`config.mk`:
```
export PLATFORM = asap7
export DESIGN_NAME = alu_control_sequencer
export DESIGN_NICKNAME = d
export VERILOG_FILES = /design/src/rtl/control_pkg.sv /design/src/rtl/reg_sel_decoder.sv /design/src/rtl/alu_control_sequencer.sv
export SDC_FILE = /design/constraint.sdc
export NUM_CORES = 1
export LEC_CHECK = 0
export BUFFER_PORTS_ARGS = -buffer_cell BUFx2_ASAP7_75t_R
export CORE_MARGIN = 0.5
export CORE_UTILIZATION = 45
export CORNER = BC
export CTS_CLUSTER_DIAMETER = 20
export CTS_CLUSTER_SIZE = 10
export DETAILED_ROUTE_END_ITERATION = 16
export GPL_TIMING_DRIVEN = 0
export PLACE_DENSITY = 0.83
export SYNTH_ARGS = -nofsm -noshare
export SYNTH_HDL_FRONTEND = slang
export SYNTH_SLANG_ARGS = --single-unit
```
`constraint.sdc`:
```
# times in ps, capacitances in fF
create_clock -name clock -period 421 [get_ports clock]
set_input_delay 105.25 -clock clock [delete_from_list [all_inputs] [get_ports clock]]
set_output_delay 105.25 -clock clock [all_outputs]
set_load 1 [all_outputs]
```
`src/rtl/control_pkg.sv`:
```
`default_nettype none
// ============================================================================
//  Module      : control_pkg
//  Description : Shared opcodes, ALU-select bit indices, instruction field
//                positions and sequencer state encodings for the hardwired
//                control unit.
//  Revision    : 1.0  initial release
// ============================================================================
package control_pkg;

    // Instruction field MSB positions (fields are taken MSB-down)
    localparam int c_OPC_MSB = 31;
    localparam int c_RA_MSB  = 26;
    localparam int c_RB_MSB  = 22;
    localparam int c_RC_MSB  = 18;

    // Supported opcodes; every other code is treated as illegal
    localparam logic [4:0] c_OPC_ADD  = 5'b00000;
    localparam logic [4:0] c_OPC_SUB  = 5'b00001;
    localparam logic [4:0] c_OPC_AND  = 5'b00010;
    localparam logic [4:0] c_OPC_OR   = 5'b00011;
    localparam logic [4:0] c_OPC_SHR  = 5'b00100;
    localparam logic [4:0] c_OPC_SHRA = 5'b00101;
    localparam logic [4:0] c_OPC_SHL  = 5'b00110;
    localparam logic [4:0] c_OPC_ROR  = 5'b00111;
    localparam logic [4:0] c_OPC_ROL  = 5'b01000;
    localparam logic [4:0] c_OPC_NEG  = 5'b01001;
    localparam logic [4:0] c_OPC_NOT  = 5'b01010;
    localparam logic [4:0] c_OPC_MUL  = 5'b01100;
    localparam logic [4:0] c_OPC_DIV  = 5'b01101;

    // One-hot ALU select bit indices; bit 0 is reserved and never driven
    localparam int c_ALU_W    = 14;
    localparam int c_ALU_RSVD = 0;
    localparam int c_ALU_ADD  = 1;
    localparam int c_ALU_SUB  = 2;
    localparam int c_ALU_AND  = 3;
    localparam int c_ALU_OR   = 4;
    localparam int c_ALU_SHR  = 5;
    localparam int c_ALU_SHRA = 6;
    localparam int c_ALU_SHL  = 7;
    localparam int c_ALU_ROR  = 8;
    localparam int c_ALU_ROL  = 9;
    localparam int c_ALU_NEG  = 10;
    localparam int c_ALU_NOT  = 11;
    localparam int c_ALU_MUL  = 12;
    localparam int c_ALU_DIV  = 13;

    // Sequencer states, exported unchanged on state_dbg
    typedef enum logic [3:0] {
        ST_IDLE = 4'd0,
        ST_T0   = 4'd1,
        ST_T1   = 4'd2,
        ST_T2   = 4'd3,
        ST_T3   = 4'd4,
        ST_T4   = 4'd5,
        ST_T5   = 4'd6,
        ST_T6   = 4'd7,
        ST_HALT = 4'd15
    } state_t;

    // Map an opcode to its one-hot ALU select; unsupported codes give zero
    function automatic logic [c_ALU_W-1:0] alu_select(input logic [4:0] opc);
        logic [c_ALU_W-1:0] sel;
        sel = '0;
        case (opc)
            c_OPC_ADD:  sel[c_ALU_ADD]  = 1'b1;
            c_OPC_SUB:  sel[c_ALU_SUB]  = 1'b1;
            c_OPC_AND:  sel[c_ALU_AND]  = 1'b1;
            c_OPC_OR:   sel[c_ALU_OR]   = 1'b1;
            c_OPC_SHR:  sel[c_ALU_SHR]  = 1'b1;
            c_OPC_SHRA: sel[c_ALU_SHRA] = 1'b1;
            c_OPC_SHL:  sel[c_ALU_SHL]  = 1'b1;
            c_OPC_ROR:  sel[c_ALU_ROR]  = 1'b1;
            c_OPC_ROL:  sel[c_ALU_ROL]  = 1'b1;
            c_OPC_NEG:  sel[c_ALU_NEG]  = 1'b1;
            c_OPC_NOT:  sel[c_ALU_NOT]  = 1'b1;
            c_OPC_MUL:  sel[c_ALU_MUL]  = 1'b1;
            c_OPC_DIV:  sel[c_ALU_DIV]  = 1'b1;
            default:    sel = '0;
        endcase
        return sel;
    endfunction

endpackage
`default_nettype wire

```
`src/rtl/reg_sel_decoder.sv`:
```
`default_nettype none
// ============================================================================
//  Module      : reg_sel_decoder
//  Description : Register-field to one-hot decoder with enable; all outputs
//                are zero when the enable is low.
//  Revision    : 1.0  initial release
// ============================================================================
module reg_sel_decoder #(
    parameter int SEL_W    = 4,
    parameter int NUM_REGS = 16
) (
    input  logic [SEL_W-1:0]    i_sel,
    input  logic                i_en,
    output logic [NUM_REGS-1:0] o_onehot
);

    // One comparator per register so at most one bit can ever be set
    genvar k;
    generate
        for (k = 0; k < NUM_REGS; k = k + 1) begin : g_bit
            assign o_onehot[k] = i_en && (i_sel == SEL_W'(k));
        end
    endgenerate

endmodule
`default_nettype wire

```
`src/rtl/alu_control_sequencer.sv`:
```
`default_nettype none
// ============================================================================
//  Module      : alu_control_sequencer
//  Description : Hardwired control unit. Fetches (T0-T2), decodes IR and
//                sequences register-register ALU instructions (T3-T6),
//                driving every datapath strobe from state and IR.
//  Revision    : 1.0  initial release
// ============================================================================
module alu_control_sequencer
    import control_pkg::*;
#(
    parameter int NUM_REGS = 16,
    parameter int OPC_W    = 5,
    parameter int SEL_W    = 4
) (
    input  logic                clock,
    input  logic                clear,
    input  logic                run,
    input  logic                mem_ready,
    input  logic [31:0]         IR,
    output logic [NUM_REGS-1:0] R_in,
    output logic [NUM_REGS-1:0] R_out,
    output logic                PCout,
    output logic                PCin,
    output logic                IncPC,
    output logic                MARin,
    output logic                MDRin,
    output logic                MDRout,
    output logic                Read,
    output logic                IRin,
    output logic                Yin,
    output logic                Zin,
    output logic                Zlowout,
    output logic                Zhighout,
    output logic                HIin,
    output logic                LOin,
    output logic [13:0]         alu_op,
    output logic                done,
    output logic                illegal,
    output logic [3:0]          state_dbg
);

    state_t             r_state;
    state_t             w_next;
    logic               r_illegal;
    logic               w_set_illegal;

    logic [OPC_W-1:0]   w_opc;
    logic [SEL_W-1:0]   w_ra;
    logic [SEL_W-1:0]   w_rb;
    logic [SEL_W-1:0]   w_rc;
    logic               w_is_3op;
    logic               w_is_unary;
    logic               w_is_muldiv;
    logic               w_legal;
    logic [13:0]        w_alu_sel;

    logic               w_in_en;
    logic [SEL_W-1:0]   w_in_sel;
    logic               w_out_en;
    logic [SEL_W-1:0]   w_out_sel;
    logic               w_unused;

    assign w_opc = IR[c_OPC_MSB -: OPC_W];
    assign w_ra  = IR[c_RA_MSB  -: SEL_W];
    assign w_rb  = IR[c_RB_MSB  -: SEL_W];
    assign w_rc  = IR[c_RC_MSB  -: SEL_W];

    // Low IR bits carry no meaning for register-register instructions
    assign w_unused = ^IR[c_RC_MSB-SEL_W:0];

    assign w_is_3op    = (w_opc <= c_OPC_ROL);
    assign w_is_unary  = (w_opc == c_OPC_NEG) || (w_opc == c_OPC_NOT);
    assign w_is_muldiv = (w_opc == c_OPC_MUL) || (w_opc == c_OPC_DIV);
    assign w_legal     = w_is_3op || w_is_unary || w_is_muldiv;
    assign w_alu_sel   = alu_select(w_opc);

    assign illegal   = r_illegal;
    assign state_dbg = r_state;

    reg_sel_decoder #(.SEL_W(SEL_W), .NUM_REGS(NUM_REGS)) u_rin_dec (
        .i_sel    (w_in_sel),
        .i_en     (w_in_en),
        .o_onehot (R_in)
    );

    reg_sel_decoder #(.SEL_W(SEL_W), .NUM_REGS(NUM_REGS)) u_rout_dec (
        .i_sel    (w_out_sel),
        .i_en     (w_out_en),
        .o_onehot (R_out)
    );

    // State register and sticky illegal flag; clear forces IDLE at once
    always_ff @(posedge clock or negedge clear) begin
        if (!clear) begin
            r_state   <= ST_IDLE;
            r_illegal <= 1'b0;
        end else begin
            r_state <= w_next;
            if (w_set_illegal) begin
                r_illegal <= 1'b1;
            end
        end
    end

    // Next-state and strobe decode from the current step and IR opcode class
    always_comb begin
        w_next        = r_state;
        w_set_illegal = 1'b0;
        w_in_en       = 1'b0;
        w_in_sel      = w_ra;
        w_out_en      = 1'b0;
        w_out_sel     = w_rb;
        PCout         = 1'b0;
        PCin          = 1'b0;
        IncPC         = 1'b0;
        MARin         = 1'b0;
        MDRin         = 1'b0;
        MDRout        = 1'b0;
        Read          = 1'b0;
        IRin          = 1'b0;
        Yin           = 1'b0;
        Zin           = 1'b0;
        Zlowout       = 1'b0;
        Zhighout      = 1'b0;
        HIin          = 1'b0;
        LOin          = 1'b0;
        alu_op        = '0;
        done          = 1'b0;

        case (r_state)
            ST_IDLE: begin
                if (run) begin
                    w_next = ST_T0;
                end
            end
            ST_T0: begin
                PCout  = 1'b1;
                MARin  = 1'b1;
                IncPC  = 1'b1;
                Zin    = 1'b1;
                w_next = ST_T1;
            end
            ST_T1: begin
                // PC and MDR load only on the exit cycle so a long memory
                // wait still advances PC exactly once
                Zlowout = 1'b1;
                Read    = 1'b1;
                if (mem_ready) begin
                    PCin   = 1'b1;
                    MDRin  = 1'b1;
                    w_next = ST_T2;
                end
            end
            ST_T2: begin
                MDRout = 1'b1;
                IRin   = 1'b1;
                w_next = ST_T3;
            end
            ST_T3: begin
                if (!w_legal) begin
                    w_set_illegal = 1'b1;
                    w_next        = ST_HALT;
                end else if (w_is_muldiv) begin
                    w_out_en  = 1'b1;
                    w_out_sel = w_ra;
                    Yin       = 1'b1;
                    w_next    = ST_T4;
                end else if (w_is_unary) begin
                    w_out_en  = 1'b1;
                    w_out_sel = w_rb;
                    alu_op    = w_alu_sel;
                    Zin       = 1'b1;
                    w_next    = ST_T4;
                end else begin
                    w_out_en  = 1'b1;
                    w_out_sel = w_rb;
                    Yin       = 1'b1;
                    w_next    = ST_T4;
                end
            end
            ST_T4: begin
                if (w_is_unary) begin
                    Zlowout = 1'b1;
                    w_in_en = 1'b1;
                    done    = 1'b1;
                    w_next  = run ? ST_T0 : ST_IDLE;
                end else begin
                    w_out_en  = 1'b1;
                    w_out_sel = w_is_muldiv ? w_rb : w_rc;
                    alu_op    = w_alu_sel;
                    Zin       = 1'b1;
                    w_next    = ST_T5;
                end
            end
            ST_T5: begin
                Zlowout = 1'b1;
                if (w_is_muldiv) begin
                    LOin   = 1'b1;
                    w_next = ST_T6;
                end else begin
                    w_in_en = 1'b1;
                    done    = 1'b1;
                    w_next  = run ? ST_T0 : ST_IDLE;
                end
            end
            ST_T6: begin
                Zhighout = 1'b1;
                HIin     = 1'b1;
                done     = 1'b1;
                w_next   = run ? ST_T0 : ST_IDLE;
            end
            ST_HALT: begin
                w_next = ST_HALT;
            end
            default: begin
                w_next = ST_IDLE;
            end
        endcase
    end

endmodule
`default_nettype wire

```
---- Word-level counts from Yosys, hierarchy flattened ----
Cells that the tools add are included.
storage, ports and cells
  register bits ........................... 5
  bits in latches ......................... 0
  bits in writable memories ............... 0
  bits in read-only memories .............. 0
  bits of input ports ..................... 36
  output and inout port bits .............. 66
  logic and storage cells ................. 151
  memories kept ........................... 0
operators by class
  $add $sub $neg .......................... 0
  $mul .................................... 0
  div/mod/pow operators ................... 0
  magnitude comparators ................... 1
  equal/unequal tests ..................... 52
  shift operators ......................... 0
  muxes and demuxes ....................... 54
  bitwise operators ....................... 0
  reductions and logical operators ........ 42
operators by type and width
  operator            number
  $eq 4x4->1 const B  17
  $mux 14             4
  $eq 4x3->1 const B  12
  $pmux 4 s9          1
  $mux 1              33
  $logic_and 1x1->1   32
  $mux 4              7
  $pmux 14 s2         1
  $eq 5x4->1 const B  5
  $eq 4x2->1 const B  6
  $eq 5x3->1 const B  4
  $eq 4x1->1 const B  3
  $logic_not 4->1     3
  $eq 5x2->1 const B  2
  $pmux 4 s2          1
  $mux 3              2
  $pmux 1 s2          3
  $pmux 1 s3          2
  $eq 5x1->1 const B  1
  $le 5x4->1 const B  1
  $logic_not 5->1     1
  $logic_or 1x1->1    4
  $ne 2x2->1 const B  2
  $reduce_and 2->1    1
  $reduce_or 2->1     1

---- Depth between registers and ports, before layout ----
Gate-level depths: netlist of run 1.
  word-level depth ........................ 8
  gate-level depth with buffers ........... 8
  mapped depth without buffers ............ 6

---- Modules after synthesis ----
From an unflattened synthesis of run 1, not the netlist that was laid out.
unflattened totals
  cells, all modules ...................... 168
  area, all modules ....................... 17.627 µm²
by module, submodules not included
  module                 instances  cells each  area each (µm²)  sequential area each (µm²)
  alu_control_sequencer  1          118         12.262           1.895
  reg_sel_decoder        2          25          2.683            0.000

---- Least setup slack after synthesis of run 1 ----
No wires, ideal clock.
  kind .................................... input to output
  from .................................... input IR[29]
  to ...................................... output R_out[5]
  arrival ................................. 263.7 ps
  required time ........................... 315.8 ps
  setup slack ............................. 52.0 ps
  stages .................................. 7
  cells stage by stage .................... BUFx3 > OA21x2 > OR4x1 > AO21x1 > AO32x1 > OA211x2 > AND2x2
on the way
  word-level cells in the longest chain between the ends .. 8
  elaborated cells on any way between the ends .. 19
  classes of those cells .................. 1 x order compare; 5 x eq/ne; 8 x mux; 5 x reduce/logical
RTL lines
  element                                                             RTL line                     RTL
  start, declared                                                     alu_control_sequencer.sv:20  input logic [31:0] IR,
  parallel branches: the longest is 7 deep, another holds $le 5x4->1  n/a
  $logic_and 1x1->1 (*)                                               reg_sel_decoder.sv:21        assign o_onehot[k] = i_en && (i_sel == SEL_W'(k));
  end, declared                                                       alu_control_sequencer.sv:22  output logic [NUM_REGS-1:0] R_out,
Mark *: on every way between the ends.

---- Worst setup path in the final report of run 1 ----
  from .................................... input IR[27]
  to ...................................... output R_out[6]
Same word-level chain as after synthesis.

==> impl_metrics.env, run 1 <==
export IMPL_routedWlPerCell_um=1.47
export IMPL_ys_types=32
export IMPL_cp_top_family="compound AO/OA/AOI/OAI gates"
export IMPL_finalSetupTns_ps=0
export IMPL_clk_latency_ps=26
export IMPL_fmax_mhz=2470
export IMPL_cts_setup_buffers=0
export IMPL_ys_warn_count=1
export IMPL_hold_viol=0
export IMPL_die_y_um=7.68
export IMPL_dp_cells=336
export IMPL_worst_path_stages=9
export IMPL_final_nets=329
export IMPL_syn_area_um2=20.1
export IMPL_synth_adder_area_share_pct=0
export IMPL_max_slew_margin_rel_pct=85.5
export IMPL_start_util_pct=47.0
export IMPL_critPathSlowestCell="OR4x1"
export IMPL_avgSynthCellArea_um2=0.0994
export IMPL_cts_buffers=3
export IMPL_drc=0
export IMPL_peakVddDrop_mv=2.23
export IMPL_synthXorXnorAreaFrac_pct=0.799
export IMPL_slowest_delay_ps=36
export IMPL_ys_ff_latch=5
export IMPL_cp_required_ps=316
export IMPL_min_delay_start="illegal"
export IMPL_drive_gt1_share_pct=57.9
export IMPL_fillers=269
export IMPL_coreArea_um2=42.7
export IMPL_clkSinkCount=5
export IMPL_path_buf_inv=3
export IMPL_leakagePower_nw=18.1
export IMPL_die_area_um2=59.0
export IMPL_async_reset_ff_share_pct=100
export IMPL_dr_pass1_iters=2
export IMPL_cp_start_kind="input port"
export IMPL_yosysSeqAreaShare_pct=9.44
export IMPL_multi_input_area_um2=15.5
export IMPL_clock_root_buffer="BUFx2"
export IMPL_vias=2181
export IMPL_rsz0062_at_grt="false"
export IMPL_status="finished, final reports clean"
export IMPL_min_path_cells=2
export IMPL_hold_path_end="illegal"
export IMPL_r2r_start="state_dbg[1]"
export IMPL_htreeDepth=1
export IMPL_yosys_area_share_simple_pct=51.9
export IMPL_io_buffers=82
export IMPL_overflow=0
export IMPL_io_pins=102
export IMPL_min_path_type="register to register"
export IMPL_crit_fanout=10
export IMPL_grt_pass1_vias=1966
export IMPL_synth_comb_area_leader="simple AND/OR/NAND/NOR gates"
export IMPL_critical_path_class="input port to output port"
export IMPL_die_x_um=7.68
export IMPL_clk_path_buf_depth=2
export IMPL_reg2reg_setup_slack_ps=245
export IMPL_period_share_pct=96.3
export IMPL_synthCells=202
export IMPL_timing_rr_end="state_dbg[1]"
export IMPL_postCtsHoldBufs=0
export IMPL_grt_max_degree=11
export IMPL_routed_wl_um=499
export IMPL_drt_iter0_markers=61
export IMPL_tritoncts="built"
export IMPL_worst_setup_path_end_kind="output port"
export IMPL_slew_viol_final=0
export IMPL_ant_nets=0
export IMPL_synthToLayoutAreaGrowth_pct=39.1
export IMPL_ys_flop_type="DFFASRHQNx1"
export IMPL_clkSlewWorstSetupHoldPaths_ps=8
export IMPL_tightest_slew_ps=46.2
export IMPL_gp_congestion=0.522
export IMPL_grtUsageTotal_pct=10.5
export IMPL_skew_ps=1.07
export IMPL_setup_viol=0
export IMPL_rows=24
export IMPL_layout_cells_non_filler=340
export IMPL_reg2reg_depth=6
export IMPL_cp_common_cell="BUFx2"
export IMPL_viasPerCell=6.41
export IMPL_synth_compound_area_share_pct=24.7
export IMPL_maxCapViolCount=0
export IMPL_layout_common_cells="98 x BUFx2, 42 x AND2x2, 29 x AND3x1"
export IMPL_crit_chain="BUFx2 > BUFx6f > OA21x2 > OR4x1 > AO21x1 > AO32x1 > OA211x2 > AND2x2 > BUFx2"
export IMPL_hpwl_um=418
export IMPL_period_minus_slack_ps=405
export IMPL_antenna_cells=0
export IMPL_power_density_nw_per_um2=10200
export IMPL_post_cts_resized=0
export IMPL_mostFrequentLayoutCell="BUFx2"
export IMPL_seqCellArea_um2=1.90
export IMPL_arrival_ps=300
export IMPL_grt_first_pass_wirelength_um=820
-- synth_stat cells (3+ instances only) --
cell type / number / share of area [%]
OA211x2: 3 / 1.7
BUFx2: 12 / 4.4
INVx1: 15 / 3.3
AOI22x1: 5 / 3.6
NAND2x1: 7 / 3.1
AND3x1: 29 / 13
BUFx3: 6 / 2.6
AO22x1: 3 / 2.0
OR2x2: 3 / 1.3
NOR2x1: 10 / 4.4
OR4x1: 4 / 2.0
AND5x1: 6 / 3.5
DFFASRHQNx1: 5 / 9.4
OR3x1: 6 / 2.6
OA21x2: 8 / 4.1
AND4x1: 5 / 2.5
AND2x2: 42 / 18
AO32x1: 4 / 2.3
AO21x1: 12 / 5.2
-- cells by family (layout without fill, tap and decap cells) --
| group | Yosys count | in the layout |
|---|---|---|
| AOI/OAI and AO/OA | 42 | 42 |
| xor gates and xnor gates | 1 | 1 |
| buffers and inverters | 38 | 124 |
| DFF | 5 | 5 |
| other | 2 | 6 |
| and+or+nand+nor | 114 | 114 |
-- area by class of cell --
type,instances,area share [%]
Buffer,20,6.06
Clock buffer,4,1.04
Inverter,18,3.08
Timing Repair Buffer,82,21.4
Multi-Input combinational cell,157,55.7
Tap cell,48,5.01
Tie cell,6,0.940
Sequential cell,5,6.79
-- routing by layer --
metal	track usage [%]	up-vias	wire, µm
M3	20.8	182	222
M5	2.57	0	24
M7	0	-	0
M4	3.45	34	66
M6	0	0	0
M1	-	882	-
M2	23.8	1083	186
-- worst reg2reg max path, stage delays in order, from the launching register on --
cell and delay (ps):
DFFASRHQNx1 38, BUFx3 20, AND2x2 19, AND3x1 35, AO32x1 23, BUFx2 15, AO21x1 11
-- sequential cells by signal (all words and copies together) (netlist names) --
| name | count |
|---|---|
| state_dbg | 4 |
| illegal | 1 |
-- stage by stage --
stage               hold slack, ps  area [µm²]  utilization (%)  setup WS (ps)  power [mW]
global placement              45.8        27.6             64.7           17.8       0.263
floorplan                     46.9        20.3                -           52.0       0.214
detailed placement            46.5        27.6             64.7           17.6       0.265
global route                  49.2        27.9             65.4           12.1       0.295
CTS                           46.8        27.9             65.4           17.2       0.285
finish                        46.6        27.9             65.4           15.6       0.284
-- worst max path at each step --
stage | slack, ps | start | endpoint
floorplan | 52 | IR[29] | R_out[5]
global placement | 18 | IR[27] | R_out[6]
detailed placement | 18 | IR[27] | R_out[6]
CTS | 17 | IR[27] | R_out[6]
global route | 12 | IR[27] | R_out[6]
finish | 16 | IR[27] | R_out[6]
-- where the power goes --
| group | switching (mW) | internal (mW) |
|---|---|---|
| Sequential | 0.00300 | 0.0280 |
| Clock | 0.00733 | 0.0124 |
| Combinational | 0.120 | 0.114 |
No activity file was read; power rests on OpenSTA's default activity.
==> run 2, diff against run 1 <==
--- a/config.mk
+++ b/config.mk
@@ -8,5 +8,5 @@
 export BUFFER_PORTS_ARGS = -buffer_cell BUFx2_ASAP7_75t_R
-export CORE_MARGIN = 0.5
 export CORE_UTILIZATION = 45
 export CORNER = BC
+export CTS_BUF_LIST = BUFx8_ASAP7_75t_R BUFx16f_ASAP7_75t_R
 export CTS_CLUSTER_DIAMETER = 20
==> constraint.sdc (replaced) <==
# times in ps, capacitances in fF
create_clock -name clock -period 421 [get_ports clock]
set_input_delay 84.2 -clock clock [delete_from_list [all_inputs] [get_ports clock]]
set_output_delay 84.2 -clock clock [all_outputs]
set_load 1 [all_outputs]
==> run 2 against run 1 <==
Against the previous run:
- sequential power about the same
- clock skew shrank 0.62 ps
- combinational power hardly changed
- sequential share of layout area is 0.067 points lower
- register-to-register slack is essentially flat
- cell area up 0.99%
- first-iteration DRC count shrank 6.6%
- critical path depth did not move
- non-clock buffer count did not move
- worst hold slack improved by 0.55 ps
- cell count stayed put
- largest power group unchanged
- wire length is 13% higher
==> impl_metrics.env, run 2 (synthesis gave the netlist of run 1 again) <==
export IMPL_status="finished, final reports clean"
export IMPL_drc=0
export IMPL_period_minus_slack_ps=364
export IMPL_m2_length_um=204
export IMPL_grt_max_degree=11
export IMPL_rows=24
export IMPL_wl_m4_um=68
export IMPL_p_int_uw=174
export IMPL_vias=2214
export IMPL_clock_root_buffer="BUFx8"
export IMPL_maxCapViolCount=0
export IMPL_drt_iter0_markers=57
export IMPL_finalSetupTns_ps=0
export IMPL_postCtsHoldBufs=0
export IMPL_cp_required_ps=337
export IMPL_pre_cts_ws_ps=59.2
export IMPL_path_buf_inv=3
export IMPL_fillers=272
export IMPL_io_buffers=82
export IMPL_die_y_um=8.68
export IMPL_htreeDepth=1
export IMPL_cp_common_cell="BUFx2"
export IMPL_hold_ws_ps=47.2
export IMPL_p_comb_share_pct=76.4
export IMPL_routed_wl_um=562
export IMPL_power_density_nw_per_um2=10900
export IMPL_p_clk_share_pct=13.5
export IMPL_rsz0062_at_grt="false"
export IMPL_antenna_cells=0
export IMPL_gp_congestion=0.517
export IMPL_critical_path_class="input port to output port"
export IMPL_slew_viol_final=0
export IMPL_fin_ws_ps=56.6
export IMPL_skew_ps=0.453
export IMPL_critPathSlowestCell="OR4x1"
export IMPL_slowest_delay_ps=36
export IMPL_crit_fanout=10
export IMPL_cp_start_kind="input port"
export IMPL_grtUsageTotal_pct=8.89
export IMPL_peakVddDrop_mv=2.60
export IMPL_design_area_um2=28.2
export IMPL_routedWlPerCell_um=1.65
export IMPL_grt_pass1_vias=1999
export IMPL_period_share_pct=86.6
export IMPL_tritoncts="built"
export IMPL_largest_reg_flops=4
export IMPL_die_area_um2=75.3
export IMPL_mostFrequentLayoutCell="BUFx2"
export IMPL_tightest_slew_ps=45.2
export IMPL_pwr_share_seq_pct=10.2
export IMPL_setup_viol=0
export IMPL_clk_path_buf_depth=2
export IMPL_min_path_type="register to register"
export IMPL_leakagePower_nw=18.4
export IMPL_clkSlewWorstSetupHoldPaths_ps=7
export IMPL_dpl_cell_area_um2=27.6
export IMPL_start_util_pct=46.6
export IMPL_max_slew_margin_rel_pct=85.9
export IMPL_viasPerCell=6.51
export IMPL_cts_buffers=3
export IMPL_synthToLayoutAreaGrowth_pct=40.4
export IMPL_hpwl_um=471
export IMPL_post_cts_resized=0
export IMPL_clkSinkCount=5
export IMPL_hold_viol=0
export IMPL_p_sw_share_pct=43.4
export IMPL_cp_top_family="compound AO/OA/AOI/OAI gates"
export IMPL_dr_wl_m3_um=261
export IMPL_drive_gt1_share_pct=57.5
export IMPL_final_nets=329
export IMPL_overflow=0
export IMPL_topRoutingLayerUsed="M5"
export IMPL_cts_setup_buffers=0
export IMPL_p_sw_uw=133
export IMPL_dr_pass1_iters=3
export IMPL_coreArea_um2=43.0
export IMPL_layout_common_cells="94 x BUFx2, 42 x AND2x2, 29 x AND3x1"
export IMPL_grt_first_pass_wirelength_um=905
export IMPL_worst_setup_path_end_kind="output port"
export IMPL_arrival_ps=280
export IMPL_ant_nets=0
export IMPL_die_x_um=8.68
export IMPL_io_pins=102
export IMPL_crit_chain="BUFx2 > BUFx6f > OA21x2 > OR4x1 > AO21x1 > AO32x1 > OA211x2 > AND2x2 > BUFx2"
export IMPL_final_util_pct=65.5
export IMPL_clk_latency_ps=31
export IMPL_fmax_mhz=2740
==> run 2: stage by stage <==
step           power [mW]  std cells
5_1_grt             0.319        340
3_5_place_dp        0.266        336
6_report            0.308        340
4_1_cts             0.308        340
2_1_floorplan       0.214        206
3_3_place_gp        0.264        336
==> run 2: final timing paths <==
path	start	endpoint	slack, ps	cells past startpoint
worst min register to register	illegal	illegal	47	2
min in group asynchronous	clear	state_dbg[2]	49	1
max in group asynchronous	clear	state_dbg[1]	363	1
worst max-delay path	IR[27]	R_out[6]	57	9
worst min-delay path	illegal	illegal	47	2
worst max register to register	state_dbg[1]	state_dbg[1]	246	6
==> run 2: power groups by stage <==
| stage | registers, mW | logic (mW) | clock network, mW |
|---|---|---|---|
| after floorplan | 0.0311 | 0.182 | 0 |
| after global placement | 0.0314 | 0.233 | 0 |
| after detailed placement | 0.0315 | 0.235 | 0 |
| after CTS | 0.0313 | 0.235 | 0.0416 |
| after global routing | 0.0315 | 0.245 | 0.0429 |
| final | 0.0313 | 0.235 | 0.0415 |
==> run 2: worst register-to-register path, stage delays in order (launching register included) <==
cell	delay, ps
DFFASRHQNx1	38
BUFx3	21
AND2x2	19
AND3x1	35
AO32x1	23
BUFx2	15
AO21x1	11
==> run 2: layer usage <==
metal,GRT usage (%),up-vias
M1,-,882
M2,20.3,1124
M3,16.8,169
M4,3.40,39
M5,2.77,0
M6,0,0
M7,0,-
==> run 2: layout make-up <==
cell class | count | area [µm²] | share of cell area [%]
Clock inverter | 1 | 0.0437 | 0.155
Buffer | 20 | 1.69 | 6.00
Multi-Input combinational cell | 157 | 15.5 | 55.1
Tap cell | 48 | 1.40 | 4.96
Sequential cell | 5 | 1.90 | 6.72
Clock buffer | 3 | 0.525 | 1.86
Tie cell | 6 | 0.262 | 0.931
Inverter | 18 | 0.860 | 3.05
Timing Repair Buffer | 82 | 5.98 | 21.2
==> run 3, diff against run 2 <==
CORE_UTILIZATION = 43   (was 45)
SYNTH_HIERARCHICAL = 1   (was unset)
SYNTH_MINIMUM_KEEP_SIZE = 0   (was unset)
==> run 3 against run 2 <==
Against the previous run:
- critical path depth grew 1
- combinational power increased by 5%
- synthesized area down 12%
- clock power barely moved
- critical path type unchanged
- largest power group unchanged
==> impl_metrics.env, run 3 <==
export IMPL_synthCells=168
export IMPL_period_share_pct=88.8
export IMPL_gp_congestion=0.536
export IMPL_ant_nets=0
export IMPL_fillers=246
export IMPL_cp_start_kind="input port"
export IMPL_syn_area_um2=17.6
export IMPL_p_comb_share_pct=77.4
export IMPL_async_reset_ff_share_pct=100
export IMPL_drc=0
export IMPL_routed_wl_um=505
export IMPL_crit_fanout=10
export IMPL_io_buffers=85
export IMPL_clkSinkCount=5
export IMPL_synth_most_common_cell="AND3x1"
export IMPL_min_path_type="register to register"
export IMPL_routedWlPerCell_um=1.64
export IMPL_fmax_mhz=2670
export IMPL_die_y_um=8.40
export IMPL_final_nets=298
export IMPL_post_cts_resized=0
export IMPL_antenna_cells=0
export IMPL_grtUsageTotal_pct=8.76
export IMPL_maxCapViolCount=0
export IMPL_p_total_uw=318
export IMPL_avgSynthCellArea_um2=0.105
export IMPL_yosysTopAreaCell="AND3x1"
export IMPL_overflow=0
export IMPL_synthToLayoutAreaGrowth_pct=47.0
export IMPL_peakVddDrop_mv=2.62
export IMPL_wl_m4_um=73
export IMPL_reg2reg_depth=6
export IMPL_die_area_um2=70.6
export IMPL_viasPerCell=6.43
export IMPL_crit_chain="BUFx2 > XNOR2x1 > OR4x1 > BUFx6f > OR3x1 > AOI211x1 > AND2x2 > BUFx6f > AND5x1 > BUFx2"
export IMPL_mostFrequentLayoutCell="BUFx2"
export IMPL_finalSetupTns_ps=0
export IMPL_cts_setup_buffers=0
export IMPL_grt_first_pass_wirelength_um=806
export IMPL_period_minus_slack_ps=374
export IMPL_io_pins=102
export IMPL_htreeDepth=1
export IMPL_pwr_share_seq_pct=9.5
export IMPL_grt_max_degree=11
export IMPL_largest_reg_flops=4
export IMPL_dr_pass1_iters=4
export IMPL_rsz0062_at_grt="false"
export IMPL_max_slew_margin_rel_pct=86.4
export IMPL_skew_ps=0.451
export IMPL_synth_top_area_share_pct=12.4
export IMPL_min_path_cells=1
export IMPL_m2_length_um=178
export IMPL_arrival_ps=290
export IMPL_clkSlewWorstSetupHoldPaths_ps=7
export IMPL_tightest_slew_ps=43.4
export IMPL_clk_latency_ps=31
export IMPL_leakagePower_nw=17.4
export IMPL_hold_viol=0
export IMPL_hold_ws_ps=37.9
export IMPL_critical_path_class="input port to output port"
export IMPL_drive_gt1_share_pct=62.1
export IMPL_clk_path_buf_depth=2
export IMPL_dr_wl_m3_um=220
export IMPL_ys_ff_latch=5
export IMPL_critPathSlowestCell="OR4x1"
export IMPL_drt_iter0_markers=54
export IMPL_synthTopCellsByCount="25 x AND3x1, 22 x AND2x2, 18 x AND5x1"
export IMPL_cts_buffers=3
export IMPL_die_x_um=8.40
export IMPL_hpwl_um=414
export IMPL_power_density_nw_per_um2=12300
export IMPL_p_int_uw=176
export IMPL_p_sw_share_pct=44.5
export IMPL_setup_viol=0
export IMPL_tritoncts="built"
export IMPL_grt_pass1_vias=1847
export IMPL_cp_required_ps=337
export IMPL_ys_types=32
export IMPL_postCtsHoldBufs=0
export IMPL_coreArea_um2=39.6
export IMPL_synthTopCellsByArea="AND3x1 12%, AND5x1 12%, AND2x2 11%"
export IMPL_rows=23
export IMPL_start_util_pct=44.5
export IMPL_status="finished, final reports clean"
export IMPL_layout_common_cells="91 x BUFx2, 25 x AND3x1, 22 x AND2x2"
export IMPL_p_sw_uw=141
export IMPL_clock_root_buffer="BUFx8"
export IMPL_yosysSeqAreaShare_pct=10.8
export IMPL_slew_viol_final=0
export IMPL_ys_warn_count=34
export IMPL_ys_flop_type="DFFASRHQNx1"
export IMPL_worst_setup_path_end_kind="output port"
export IMPL_slowest_delay_ps=29
export IMPL_vias=1973
export IMPL_p_clk_share_pct=13.1
-- run 3: cell count changes after synthesis, moves of 6 or more --
cell / delta
AO21x1: -6
AND5x1: +12
AND2x2: -20
BUFx3: -6
NOR2x1: -6
BUFx2: -6
INVx2: +6
BUFx6f: +6
AND4x2: +8
-- run 3: kinds of logic after synthesis --
| kind of cell | after synthesis | share of synthesized area (%) |
|---|---|---|
| compound gates | 22 | 14.0 |
| xor+xnor | 1 | 0.993 |
| simple gates | 102 | 57.1 |
| buf+inv | 36 | 16.7 |
| other cells | 2 | 0.496 |
| flops | 5 | 10.8 |
-- run 3: per-layer routing --
| layer | up-vias | global-route usage, % | share of wire [%] |
|---|---|---|---|
| M1 | 799 | - | - |
| M2 | 978 | 19.1 | 35 |
| M3 | 158 | 15.7 | 44 |
| M4 | 38 | 4.62 | 14 |
| M5 | 0 | 3.84 | 6.5 |
| M6 | 0 | 0 | 0 |
| M7 | - | 0 | 0 |
-- run 3: final cells by class --
type	instances	area [µm²]	share of cell area, %
clock inverter	1	0.0437	0.169
tap	46	1.34	5.18
clock buffer	3	0.525	2.03
tie	6	0.262	1.01
buffer	16	1.84	7.09
sequential	5	1.90	7.32
inverter	20	1.11	4.28
multi-input combinational	125	12.7	49.0
timing repair buffer	85	6.20	23.9
-- run 3: metrics by stage --
stage               cell area, µm²  cells  util (%)  setup slack [ps]
global route                  25.9    307      65.5              38.2
CTS                           25.9    307      65.5              47.1
finish                        25.9    307      65.5              47.0
detailed placement            25.3    303      64.0              47.6
floorplan                     17.8    172         -              93.0
global placement              25.3    303      64.0              47.7
-- run 3: worst max-delay path: cells and delay by family --
kind,cells,cell delay [ps]
compound gates,1,17
xor+xnor,1,17
buf+inv,4,65
simple gates,4,103
-- run 3: power by group through the flow --
stage / clock network (mW) / logic [mW] / registers (mW)
3_3_place_gp: 0 / 0.244 / 0.0302
3_5_place_dp: 0 / 0.245 / 0.0304
6_report: 0.0416 / 0.246 / 0.0301
2_1_floorplan: 0 / 0.190 / 0.0299
4_1_cts: 0.0421 / 0.246 / 0.0302
5_1_grt: 0.0432 / 0.257 / 0.0305
-- run 3: worst paths after layout --
check | startpoint | end | slack [ps]
worst max-delay path | IR[28] | R_in[4] | 47
worst min-delay path | illegal | illegal | 38
worst max register to register | state_dbg[0] | state_dbg[0] | 260
worst min register to register | illegal | illegal | 38
max in group asynchronous | clear | state_dbg[0] | 363
min in group asynchronous | clear | state_dbg[1] | 49
